==> src/rtl/mesh_term_fifo.sv <==
// Per-terminal ingress FIFO feeding one mesh router port: show-ahead head packet,
// occupancy, overflow/underflow pulses, saturating drop counter and broadcast flag.
module mesh_term_fifo #(
    parameter int          pckg_sz    = 40,
    parameter int          fifo_depth = 4,
    parameter logic [7:0]  broadcast  = 8'hFF,
    parameter int          cnt_w      = 8
) (
    input  logic                              clk,
    input  logic                              reset,
    input  logic                              push,
    input  logic [pckg_sz-1:0]                data_in,
    output logic                              full,
    output logic                              pndng,
    output logic [pckg_sz-1:0]                data_out_i_in,
    input  logic                              pop,
    output logic                              head_is_bcast,
    output logic [$clog2(fifo_depth+1)-1:0]   count,
    output logic                              overflow,
    output logic                              underflow,
    output logic [cnt_w-1:0]                  drop_cnt
);

    localparam int PTR_W = (fifo_depth > 1) ? $clog2(fifo_depth) : 1;
    localparam int OCC_W = $clog2(fifo_depth + 1);
    localparam logic [PTR_W-1:0] LAST_PTR = PTR_W'(fifo_depth - 1);
    localparam logic [OCC_W-1:0] DEPTH    = OCC_W'(fifo_depth);

    logic [pckg_sz-1:0] mem [fifo_depth];
    logic [PTR_W-1:0]   rd_ptr_p0;
    logic [PTR_W-1:0]   wr_ptr_p0;
    logic [OCC_W-1:0]   count_p0;
    logic [cnt_w-1:0]   drop_p0;
    logic               ovf_p0;
    logic               udf_p0;

    logic is_full;
    logic is_empty;
    logic wr_en;
    logic rd_en;

    // Pointers wrap explicitly so any depth works, not just powers of two.
    function automatic logic [PTR_W-1:0] ptr_inc(input logic [PTR_W-1:0] p);
        return (p == LAST_PTR) ? '0 : p + 1'b1;
    endfunction

    function automatic logic [cnt_w-1:0] sat_inc(input logic [cnt_w-1:0] c);
        return (&c) ? c : c + 1'b1;
    endfunction

    always_comb begin
        is_full  = (count_p0 == DEPTH);
        is_empty = (count_p0 == '0);
        // A pop frees the slot in the same edge, so a push at full still lands.
        wr_en    = push && (!is_full || pop);
        rd_en    = pop && !is_empty;
    end

    // ---- storage: data only, no reset; stale entries are hidden by count ----
    always_ff @(posedge clk) begin
        if (wr_en) mem[wr_ptr_p0] <= data_in;
    end

    // ---- control state ----
    always_ff @(posedge clk) begin
        if (reset) begin
            rd_ptr_p0 <= '0;
            wr_ptr_p0 <= '0;
            count_p0  <= '0;
            drop_p0   <= '0;
            ovf_p0    <= 1'b0;
            udf_p0    <= 1'b0;
        end else begin
            if (wr_en) wr_ptr_p0 <= ptr_inc(wr_ptr_p0);
            if (rd_en) rd_ptr_p0 <= ptr_inc(rd_ptr_p0);
            unique case ({wr_en, rd_en})
                2'b10:   count_p0 <= count_p0 + 1'b1;
                2'b01:   count_p0 <= count_p0 - 1'b1;
                default: count_p0 <= count_p0;
            endcase
            ovf_p0 <= push && is_full && !pop;
            udf_p0 <= pop && is_empty;
            if (push && is_full && !pop) drop_p0 <= sat_inc(drop_p0);
        end
    end

    always_comb begin
        full          = is_full;
        pndng         = !is_empty;
        data_out_i_in = pndng ? mem[rd_ptr_p0] : '0;
        head_is_bcast = pndng && (data_out_i_in[pckg_sz-1 -: 8] == broadcast);
        count         = count_p0;
        overflow      = ovf_p0;
        underflow     = udf_p0;
        drop_cnt      = drop_p0;
    end

endmodule

==> config.mk <==
export PLATFORM = asap7
export DESIGN_NAME = mesh_term_fifo
export DESIGN_NICKNAME = d
export VERILOG_FILES = /design/src/rtl/mesh_term_fifo.sv
export SDC_FILE = /design/constraint.sdc
export NUM_CORES = 1
export LEC_CHECK = 0
export ABC_AREA = 1
export BUFFER_PORTS_ARGS = -buffer_cell BUFx4_ASAP7_75t_R
export CORE_UTILIZATION = 55
export CORNER = TC
export CTS_BUF_LIST = BUFx4_ASAP7_75t_R
export CTS_CLUSTER_DIAMETER = 15
export DETAILED_ROUTE_END_ITERATION = 6
export PLACE_DENSITY_LB_ADDON = 0.12
export SETUP_SLACK_MARGIN = 40.0
export SLEW_MARGIN = 10
export SYNTH_ARGS = -nofsm -noshare
export SYNTH_HDL_FRONTEND = slang
export SYNTH_SLANG_ARGS = --single-unit
export TNS_END_PERCENT = 100
==> constraint.sdc <==
# times in ps, capacitances in fF
create_clock -name clk -period 290 [get_ports clk]
set_clock_uncertainty 10 [all_clocks]
set_input_delay 29 -clock clk [delete_from_list [all_inputs] [get_ports clk]]
set_output_delay 29 -clock clk [all_outputs]
set_load 5 [all_outputs]
# Word-level counts from Yosys, hierarchy flattened
# Memories as Yosys holds them, arrays and structs flattened. A register that Yosys moved wholly into a read port is not among the register bits.
# Index checks and enable logic that the tools add are counted.
op_classes:
  add_sub_neg: 5
  n_eq_ne: 6
  n_mux: 8
  bitwise_logic: 1
  n_reduce_logical: 14
ops:
  columns: ["operator", "count"]
  rows:
  - ["$mux W40", 1]
  - ["$add A8 B1 Y8 const B", 1]
  - ["$eq A8 B8 Y1 const B", 1]
  - ["$mux W2", 4]
  - ["$reduce_and A8 Y1", 1]
  - ["$eq A2 B2 Y1 const B", 3]
  - ["$logic_and A1 B1 Y1", 6]
  - ["$pmux W3 S2", 1]
  - ["$add A2 B1 Y2 const B", 2]
  - ["$add A3 B1 Y3 const B", 1]
  - ["$eq A3 B3 Y1 const B", 1]
  - ["$logic_not A1 Y1", 3]
  - ["$logic_not A3 Y1", 1]
  - ["$sub A3 B1 Y3 const B", 1]
  - ["$eq A2 B1 Y1 const B", 1]
  - ["$mux W1", 2]
  - ["$reduce_and A2 Y1", 1]
  - ["$reduce_bool A2 Y1", 1]
  - ["$logic_or A1 B1 Y1", 1]
  - ["$not A1 Y1", 1]
totals:
  register_bits: 17
  ram_bits: 160
  word_cells: 41
  n_memories: 1
mem_list:
  columns: ["memory", "depth", "width", "rd", "rd_clocked_by_memory_dff", "wr", "line", "text"]
  rows:
  - ["mem", 4, 40, 1, 1, 1, "29", "logic [pckg_sz-1:0] mem [fifo_depth];"]

# Logic depth before layout (Yosys ltp)
# Gate-level depths: netlist (run 1).
depth:
  depth_word: 6
  depth_mapped: 8
  mapped_depth_nobuf: 7

# Worst setup path after synthesis (run 1)
# No wires, ideal clock.
synth_path:
  path_type: "reg2reg"
  startpoint: "reg count_p0[1] (netlist: count[1])"
  endpoint: "mem mem[0][37]"
  setup_ps: 17.5
  arrival_ps: 290.1
  setup_slack_ps: -27.6
  path_stages_with_launch: 9
  path_cell_list: "DFFHQNx1 > NAND2x2 > NOR2x2 > AOI21x1 > AND2x2 > NAND2x2 > BUFx6f > NAND2x1 > OA21x2"
synth_between:
  elab_chain_cells: 6
synth_lines:
  columns: ["element", "line", "text"]
  rows:
  - ["from (decl)", "32", "logic [OCC_W-1:0] count_p0;"]
  - ["from (signal assigned)", "77", "2'b10: count_p0 <= count_p0 + 1'b1;"]
  - ["from (signal assigned)", "78", "2'b01: count_p0 <= count_p0 - 1'b1;"]
  - ["from (signal assigned)", "79", "default: count_p0 <= count_p0;"]
  - ["$eq A3 B3 Y1", "52", "is_full = (count_p0 == DEPTH);"]
  - ["via full", "13", "output logic full,"]
  - ["$logic_not A1 Y1", "55", "wr_en = push && (!is_full || pop);"]
  - ["$logic_or A1 B1 Y1", "55", null]
  - ["$logic_and A1 B1 Y1", "55", null]
  - ["$mux W1", "61", "if (wr_en) mem[wr_ptr_p0] <= data_in;"]
  - ["$mux W1 (implied by the code)", "61", null]
  - ["to (decl)", "29", null]
# The timed path passes the listed nets, and every way through them passes these cells.

==> results by group, run 1 <==
Outcome
  • Outcome: finished, violations left
  • Failing checks: negative setup slack

Pwr
  • P_leak: 0.1628 uW
  • Power Density: 21,550 mW/mm2
  • Peak VDD IR: 0.006379 V
  • Overall Power: 3428 uW

Logic synthesis
  • Synth area leader: DFFHQNx1
  • Adder-Cell Fraction of Synth Area: 0%
  • Top-area cell type share of the netlist area: 44.51%
  • Synthesized Nets: 924
  • Combinational family with the most area after synthesis: compound AO/OA/AOI/OAI gates
  • Synth cell types: 22
  • Compound-Gate Fraction of Synth Area: 30.81%
  • Cell Area, Synth: 117.3 um2
  • Yosys reg bits: 179
  • Warnings from Yosys: 1
  • Synth area leaders: DFFHQNx1, AO21x1, NOR2x1
  • Seq/Total Area, Yosys: 44.51%
  • Simple-gate share of the synthesized area: 17.29%
  • Post-Synthesis Cells: 880
  • Post-Syn Area per Cell: 0.1333 um2
  • XOR/XNOR Fraction of Synth Area: 1.231%

Final layout
  • Design area: 159.1 um2
  • Fill cells: 922
  • Diode count: 0
  • Commonest non-fill, non-tap cells in the layout: AO21x1, DFFHQNx1, BUFx2
  • Layout Utilization: 76.54%
  • Layout cell share with drive strength beyond 1: 46.72%
  • Multi-input logic area: 62.91 um2
  • Layout area overhead: 35.65%
  • Commonest non-fill, non-tap cell in the layout: AO21x1
  • Total Nets Final: 1,191
  • Register Area: 52.23 um2

Worst hold path
  • Min-Delay Path Class: input pin to flip-flop
  • WHS Path Cells: 4

Critical path
  • Critical Path AT: 330 ps
  • Largest stage delay on the critical path: 77 ps
  • Critical Path RT: 251 ps
  • R2R depth: 13
  • Worst Path Class, Setup: flip-flop to primary output
  • Cell Chain, Critical Path: BUFx6f > BUFx24 > AO21x1 > AO21x1 > AOI21x1 > BUFx6f
  • Reg-to-reg critical path startpoint: count[1]
  • Startpoint types: flip-flop
  • CP max-delay cell: DFFHQNx2
  • Flop-to-flop setup slack: -45 ps
  • Peak fanout along the critical path: 32
  • Worst R2R End: mem[3][21]
  • Worst setup path endpoint: data_out_i_in[2]
  • Nature of the critical path endpoint: primary output

Timing
  • Hold_ws: 3.803 ps
  • Highest clock rate: 2708 MHz
  • Final count of negative-setup-slack endpoints: 204
  • Tcrit/Tclk final: 127.3%
  • Fin. max-slew vios: 0
  • Final hold vios: 0
  • Worst-Margin Slew: 79.86 ps
  • Final worst slack: -79.24 ps
  • RSZ-0062 raised after global routing: yes
  • Relative slew slack: 75.04%
  • Min Tclk post-route: 369.2 ps

Placed design
  • Area of placed instances: 130.2 um2
  • Global placement routability congestion: 0.5535
  • Dpl hpwl: 1514 um
  • PortBufs: 99

Global routing
  • Vias in the first global route: 8,324
  • Gr ovfl total: 0
  • Largest net degree at the start of global routing: 33
  • Tot GR Track Use: 10.91%
  • Global-route wire length before repair: 3979 um

CTS
  • Total CTS buffers: 17
  • CTS H-tree depth: 4
  • Clk slew on worst S/H paths: 28 ps
  • Root buf cell: BUFx4
  • CTS sink cnt: 179
  • Clk buf depth: 2
  • Clock Latency Late Sink: 76 ps
  • CTS tree: built

Floorplan
  • Die Y: 16.60 um
  • Die width: 16.60 um
  • # IOs: 100
  • Initial Utilization: 56.42%
  • Core region area: 207.9 um2
  • # rows: 53
  • Die footprint: 275.6 um2

Detailed routing
  • Routed Wire Length: 2839 um
  • Final ANT Viol Nets: 0
  • WL/cell: 2.242 um
  • Initial DRC count: 196
  • Vias: 9,262
  • DR pass1 iterations: 4
  • Via density: 7.316
  • Drt drc: 0

Flow run
  • Max Cap Viol: 0
[sequential cells by signal, indices dropped and copies added, names as in the netlist, named ones only]
name       count
wr_ptr_p0      2
drop_cnt       8
mem          160
rd_ptr_p0      2
count          3
overflow       1
underflow      1
[worst max-delay path, delay by kind of cell (launching register included)]
kind	cells	cell delay, ps
buffers and inverters	3	84
AO/OA/AOI/OAI	3	72
flip-flops	1	77
[power breakdown]
group | switching, uW | internal [uW]
clock network | 240 | 167
registers | 191 | 1100
logic | 817 | 916
[kinds of logic after synthesis]
| kind of cell | Yosys count |
|---|---|
| compound gates | 378 |
| simple gates | 225 |
| flops | 179 |
| buf+inv | 89 |
| xor+xnor | 9 |
[layout make-up]
type                    count  share of cell area (%)
multi-input cells         615                   39.54
flip-flops and latches    179                   32.83
repair buffers            310                   22.99
well taps                 106                   1.943
clock buffers              26                   1.668
inverters                  24                  0.7515
clock inverters             6                  0.2749
[how the worst min path moves through the flow]
stage	start	end	slack, ps
finish	pop	overflow	4
CTS	pop	overflow	2
floorplan	pop	underflow	22
global placement	reset	drop_cnt[1]	49
detailed placement	reset	drop_cnt[4]	50
global route	data_in[13]	mem[3][13]	0.6
[repair_timing]
item | CTS | global route
resized for setup | 102 | 161
setup buffers | 18 | 30
hold endpoints to repair | 173 | 2
hold buffers | 86 | 1
pin swaps | 6 | 24
cloned | 8 | 26
endpoints found under the setup margin | 208 | 219
[metal layers]
layer | vias up | track usage [%] | wire length (um)
M7 | - | 0 | 0
M6 | 0 | 0 | 0
M5 | 0 | 2.359 | 62
M4 | 76 | 2.617 | 281
M3 | 631 | 22.97 | 1454
M2 | 5062 | 24.87 | 1040
M1 | 3493 | - | -
[stage by stage]
step                      instances  setup slack [ps]  setup TNS [ps]
final                          1266            -79.24           -8553
after global routing           1266            -88.36          -10338
after CTS                      1209            -67.91           -4394
after detailed placement       1065            -1.592          -1.592
after global placement         1065            0.4377               0
after floorplan                 880            -15.10           -1999
[Yosys cell counts, drive strengths merged]
cell and count:
AOI21 43, DFFHQN 179, OR3 2, NAND3 2
OAI21 16, AND3 5, OAI22 1, NAND2 97
AND2 7, AO21 230, BUF 65, OA21 88
OR4 2, AND4 1, XOR2 9, INV 24
NOR2 109
No activity file was read; power rests on OpenSTA's default activity.
==> inputs of run 2 (changes only) <==
- PLACE_DENSITY: not set -> 0.8
- PLACE_DENSITY_LB_ADDON: 0.12 -> not set
==> results by group, run 2 (synthesized netlist as in run 1, its figures left out) <==
Detailed routing
  • DR pass1 iterations: 4
  • Via density: 7.299
  • WL/cell: 2.399 um
  • Final ANT Viol Nets: 0
  • Drt drc: 0
  • Routed Wire Length: 3114 um
  • Vias: 9,474
  • Initial DRC count: 176

CTS
  • Clk slew on worst S/H paths: 30 ps
  • CTS sink cnt: 179
  • Clock Latency Late Sink: 79 ps
  • Clk buf depth: 2
  • CTS tree: built
  • Total CTS buffers: 17
  • CTS H-tree depth: 4
  • Root buf cell: BUFx4

Floorplan
  • Core region area: 207.9 um2
  • Die footprint: 275.6 um2
  • Die Y: 16.60 um
  • Die width: 16.60 um
  • # rows: 53
  • # IOs: 100
  • Initial Utilization: 56.42%

Final layout
  • Multi-input logic area: 67.71 um2
  • Number of flip-flops in the largest register: 160
  • Commonest non-fill, non-tap cells in the layout: AO21x1, DFFHQNx1, BUFx6f
  • Register name with the most flops: mem
  • Layout area overhead: 46.39%
  • Register Area: 52.24 um2
  • Commonest non-fill, non-tap cell in the layout: AO21x1
  • Fill cells: 737
  • Total Nets Final: 1,223
  • Layout Utilization: 82.60%
  • Diode count: 0
  • Layout cell share with drive strength beyond 1: 56.12%

Pwr
  • P_leak: 0.1862 uW
  • Peak VDD IR: 0.007855 V
  • Overall Power: 3645 uW
  • Power Density: 21,230 mW/mm2

Flow run
  • Max Cap Viol: 0

Critical path
  • Nature of the critical path endpoint: primary output
  • Cell Chain, Critical Path: BUFx6f > INVx8 > BUFx12f > NOR2x1 > OAI22x1 > NOR2x1 > NAND3x1 > NOR2x2 > BUFx6f
  • Family with the most delay on the worst path: buffers and inverters
  • CP max-delay cell: DFFHQNx2
  • Worst Path Class, Setup: flip-flop to primary output
  • Bufs and invs on worst path: 4
  • Critical Path RT: 251 ps
  • Startpoint types: flip-flop
  • Critical Path AT: 328 ps
  • Largest stage delay on the critical path: 73 ps
  • Peak fanout along the critical path: 7

Global routing
  • Largest net degree at the start of global routing: 35
  • Gr ovfl total: 0
  • Tot GR Track Use: 12.24%
  • Vias in the first global route: 8,630
  • Global-route wire length before repair: 4381 um

Timing
  • Final count of negative-setup-slack endpoints: 211
  • RSZ-0062 raised after global routing: yes
  • Tcrit/Tclk final: 126.5%
  • Final hold vios: 0
  • Min Tclk post-route: 367.0 ps
  • Relative slew slack: 74.83%
  • Highest clock rate: 2725 MHz
  • Final worst slack: -76.99 ps
  • Fin. max-slew vios: 0
  • Worst-Margin Slew: 80.55 ps

Placed design
  • Global placement routability congestion: 0.5339
  • PortBufs: 99
  • Dpl hpwl: 1376 um

Outcome
  • Failing checks: negative setup slack
  • Outcome: finished, violations left

Worst hold path
  • Min-Delay Path Class: input pin to flip-flop
[run 2: per-stage QoR]
step           instances  TNS, ps  hold WS [ps]  worst slack [ps]  area, um2
2_1_floorplan        880    -1999         21.57            -15.10      118.2
5_1_grt             1298    -6159       -0.4883            -89.27      171.7
4_1_cts             1263    -2917         2.362            -67.87      161.5
3_3_place_gp        1063        0         49.97             2.893      130.2
3_5_place_dp        1063        0         50.08            0.7697      130.2
6_report            1298    -4753         3.315            -76.99      171.7
[run 2: tightest hold or removal path, cell delays in order]
cell	delay, ps
BUFx2	15
BUFx4	24
BUFx2	22
AO21x1	21
[run 2: repair_timing]
item	in CTS	in global routing
setup buffers	47	15
hold buffers	86	9
gates cloned	35	11
pin swaps	47	38
hold endpoints to repair	173	16
endpoints found under the setup margin	216	228
resized for setup	300	132
[run 2: layer usage]
| layer | up-vias | global-route usage (%) | wire (um) |
|---|---|---|---|
| M7 | - | 0 | 0 |
| M1 | 3555 | - | - |
| M4 | 88 | 2.898 | 388 |
| M5 | 0 | 3.175 | 89 |
| M3 | 725 | 25.51 | 1589 |
| M2 | 5106 | 27.72 | 1046 |
| M6 | 0 | 0 | 0 |
[run 2: area by class of cell]
type,instances,share of cell area [%]
Clock buffer,19,1.129
Timing Repair inverter,1,0.04246
Tap cell,106,1.800
Timing Repair Buffer,343,25.63
Clock inverter,13,0.7388
Inverter,24,0.7982
Sequential cell,179,30.43
Multi-Input combinational cell,613,39.44
[run 2: final timing paths]
kind	start	end	slack, ps	cells after the start
worst max-delay path	flip-flop	head_is_bcast	-77	9
worst min-delay path	data_in[33]	mem[1][33]	3	4
worst max register to register	count[2]	mem[1][2]	-26	12
worst min register to register	mem[2][11]	mem[2][11]	57	2
[run 2: power by group]
part           switching [uW]  internal [uW]
clock                     268            138
combinational             861           1050
sequential                230           1100
total                    1360           2290
==> inputs of run 3 (changes only) <==
- CTS_BUF_LIST: BUFx4_ASAP7_75t_R -> BUFx4_ASAP7_75t_R BUFx8_ASAP7_75t_R
==> results by group, run 3 (synthesized netlist as in run 1, its figures left out) <==
Detailed routing
  • WL/cell: 2.269 um
  • Initial DRC count: 178
  • Final ANT Viol Nets: 0
  • Drt drc: 0
  • Routed Wire Length: 2938 um
  • Via density: 7.158
  • DR pass1 iterations: 4
  • Vias: 9,270

Critical path
  • Critical Path RT: 251 ps
  • Cell Chain, Critical Path: BUFx12f > BUFx6f > AO21x1 > AO21x1 > AND2x2 > NOR2x1 > NAND2x1 > NOR2x2 > BUFx6f
  • CP max-delay cell: DFFHQNx2
  • Startpoint types: flip-flop
  • Worst Path Class, Setup: flip-flop to primary output
  • Critical Path AT: 323 ps
  • Largest stage delay on the critical path: 70 ps
  • Peak fanout along the critical path: 4
  • R2R depth: 11
  • Nature of the critical path endpoint: primary output

Timing
  • Relative slew slack: 74.05%
  • RSZ-0062 raised after global routing: yes
  • Worst-Margin Slew: 83.02 ps
  • Final count of negative-setup-slack endpoints: 213
  • Final worst slack: -71.71 ps
  • Fin. max-slew vios: 0
  • Hold_ws: 3.591 ps
  • Min Tclk post-route: 361.7 ps
  • Final hold vios: 0
  • Highest clock rate: 2765 MHz
  • Tcrit/Tclk final: 124.7%

Pwr
  • Net Switching: 1307 uW
  • Combinational power share: 50.4%
  • Power Density: 21,960 mW/mm2
  • Peak VDD IR: 0.007497 V
  • Net Sw Frac: 35.78%
  • P_leak: 0.1786 uW
  • Reg power frac: 35.3%
  • Int Pwr: 2345 uW
  • Clock Power Share: 14.2%

Floorplan
  • # IOs: 100
  • Core region area: 207.9 um2
  • Die Y: 16.60 um
  • # rows: 53
  • Die footprint: 275.6 um2
  • Initial Utilization: 56.42%
  • Die width: 16.60 um

CTS
  • Total CTS buffers: 17
  • Clock Latency Late Sink: 80 ps
  • Clk buf depth: 2
  • CTS H-tree depth: 4
  • CTS tree: built
  • Root buf cell: BUFx4
  • CTS sink cnt: 179
  • Clk slew on worst S/H paths: 21 ps

Flow run
  • Max Cap Viol: 0

Outcome
  • Failing checks: negative setup slack
  • Outcome: finished, violations left

Placed design
  • DP Worst Slack: 0.7697 ps
  • Global placement routability congestion: 0.5339
  • PortBufs: 99
  • Dpl hpwl: 1376 um

Final layout
  • Commonest non-fill, non-tap cells in the layout: AO21x1, DFFHQNx1, BUFx6f
  • Total Nets Final: 1,220
  • Register name with the most flops: mem
  • Layout cell share with drive strength beyond 1: 48.86%
  • Diode count: 0
  • Layout area overhead: 41.79%
  • Commonest non-fill, non-tap cell in the layout: AO21x1
  • Number of flip-flops in the largest register: 160

Global routing
  • Vias in the first global route: 8,677
  • Gr ovfl total: 0
  • Global-route wire length before repair: 4444 um
  • Largest net degree at the start of global routing: 35
  • Tot GR Track Use: 12.57%

Worst hold path
  • WHS Path Cells: 4
  • Min-Delay Path Class: input pin to flip-flop
[run 3: changes by cell type in the layout (fill, tap and decap cells not counted), moves of 2 or more]
cell and change:
BUFx12f -9, BUFx2 -4, BUFx3 +15, BUFx4 -18, BUFx4f -3, BUFx6f -2, BUFx8 +19, INVx2 -3
NAND2x1 +43, NAND2x2 -43, NOR2x1 +41, NOR2x2 -40
[run 3: worst paths after layout]
| path | slack [ps] | end | from |
|---|---|---|---|
| min reg2reg | 55 | mem[0][13] | mem[0][13] |
| min | 4 | mem[3][11] | data_in[11] |
| max reg2reg | -36 | mem[0][14] | count[1] |
| max | -72 | head_is_bcast | flip-flop |
[run 3: layout make-up]
class | count | area (um2)
Multi-Input combinational cell | 614 | 62.96
Fill cell | 816 | 41.57
Clock inverter | 11 | 1.152
Sequential cell | 179 | 52.24
Timing Repair inverter | 1 | 0.07290
Inverter | 24 | 1.341
Tap cell | 106 | 3.091
Clock buffer | 21 | 3.455
Timing Repair Buffer | 339 | 41.99
[run 3: critical path, delay by kind of cell, from the launching register on]
kind / cells / cell delay [ps]
simple gates: 4 / 66
buf+inv: 3 / 63
compound gates: 2 / 42
flops: 1 / 70
[run 3: per-layer routing]
metal	global-route usage, %	wire length (um)	share of wire, %
M2	28.17	998	34
M3	26.26	1459	50
M4	3.742	397	14
M5	2.753	79	2.7
M6	0	0	0
M7	0	3	0.10
[run 3: power groups by stage]
stage	clock network, uW	logic, uW	registers, uW
floorplan	0	1080	1270
CTS	517	1770	1280
global route	542	1900	1300
global placement	0	1410	1280
finish	520	1840	1290
detailed placement	0	1420	1280
[run 3: through the flow]
step                      area (um2)  total power, uW  TNS, ps  instances  util, %
final                          166.3             3652    -6637       1295    80.00
after global routing           166.3             3743    -8270       1295    80.00
after CTS                      163.5             3572    -3712       1275    78.67
after detailed placement       130.2             2698        0       1063    62.66
after global placement         130.2             2689        0       1063    62.66
after floorplan                118.2             2343    -1999        880        -
[run 3: what timing repair did]
item,4_1_cts,5_1_grt
pin swaps,76,21
endpoints found under the hold margin,172,4
setup endpoints to repair,216,227
gates cloned,43,4
gates resized for setup,298,25
setup buffers,51,12
hold buffers,86,4
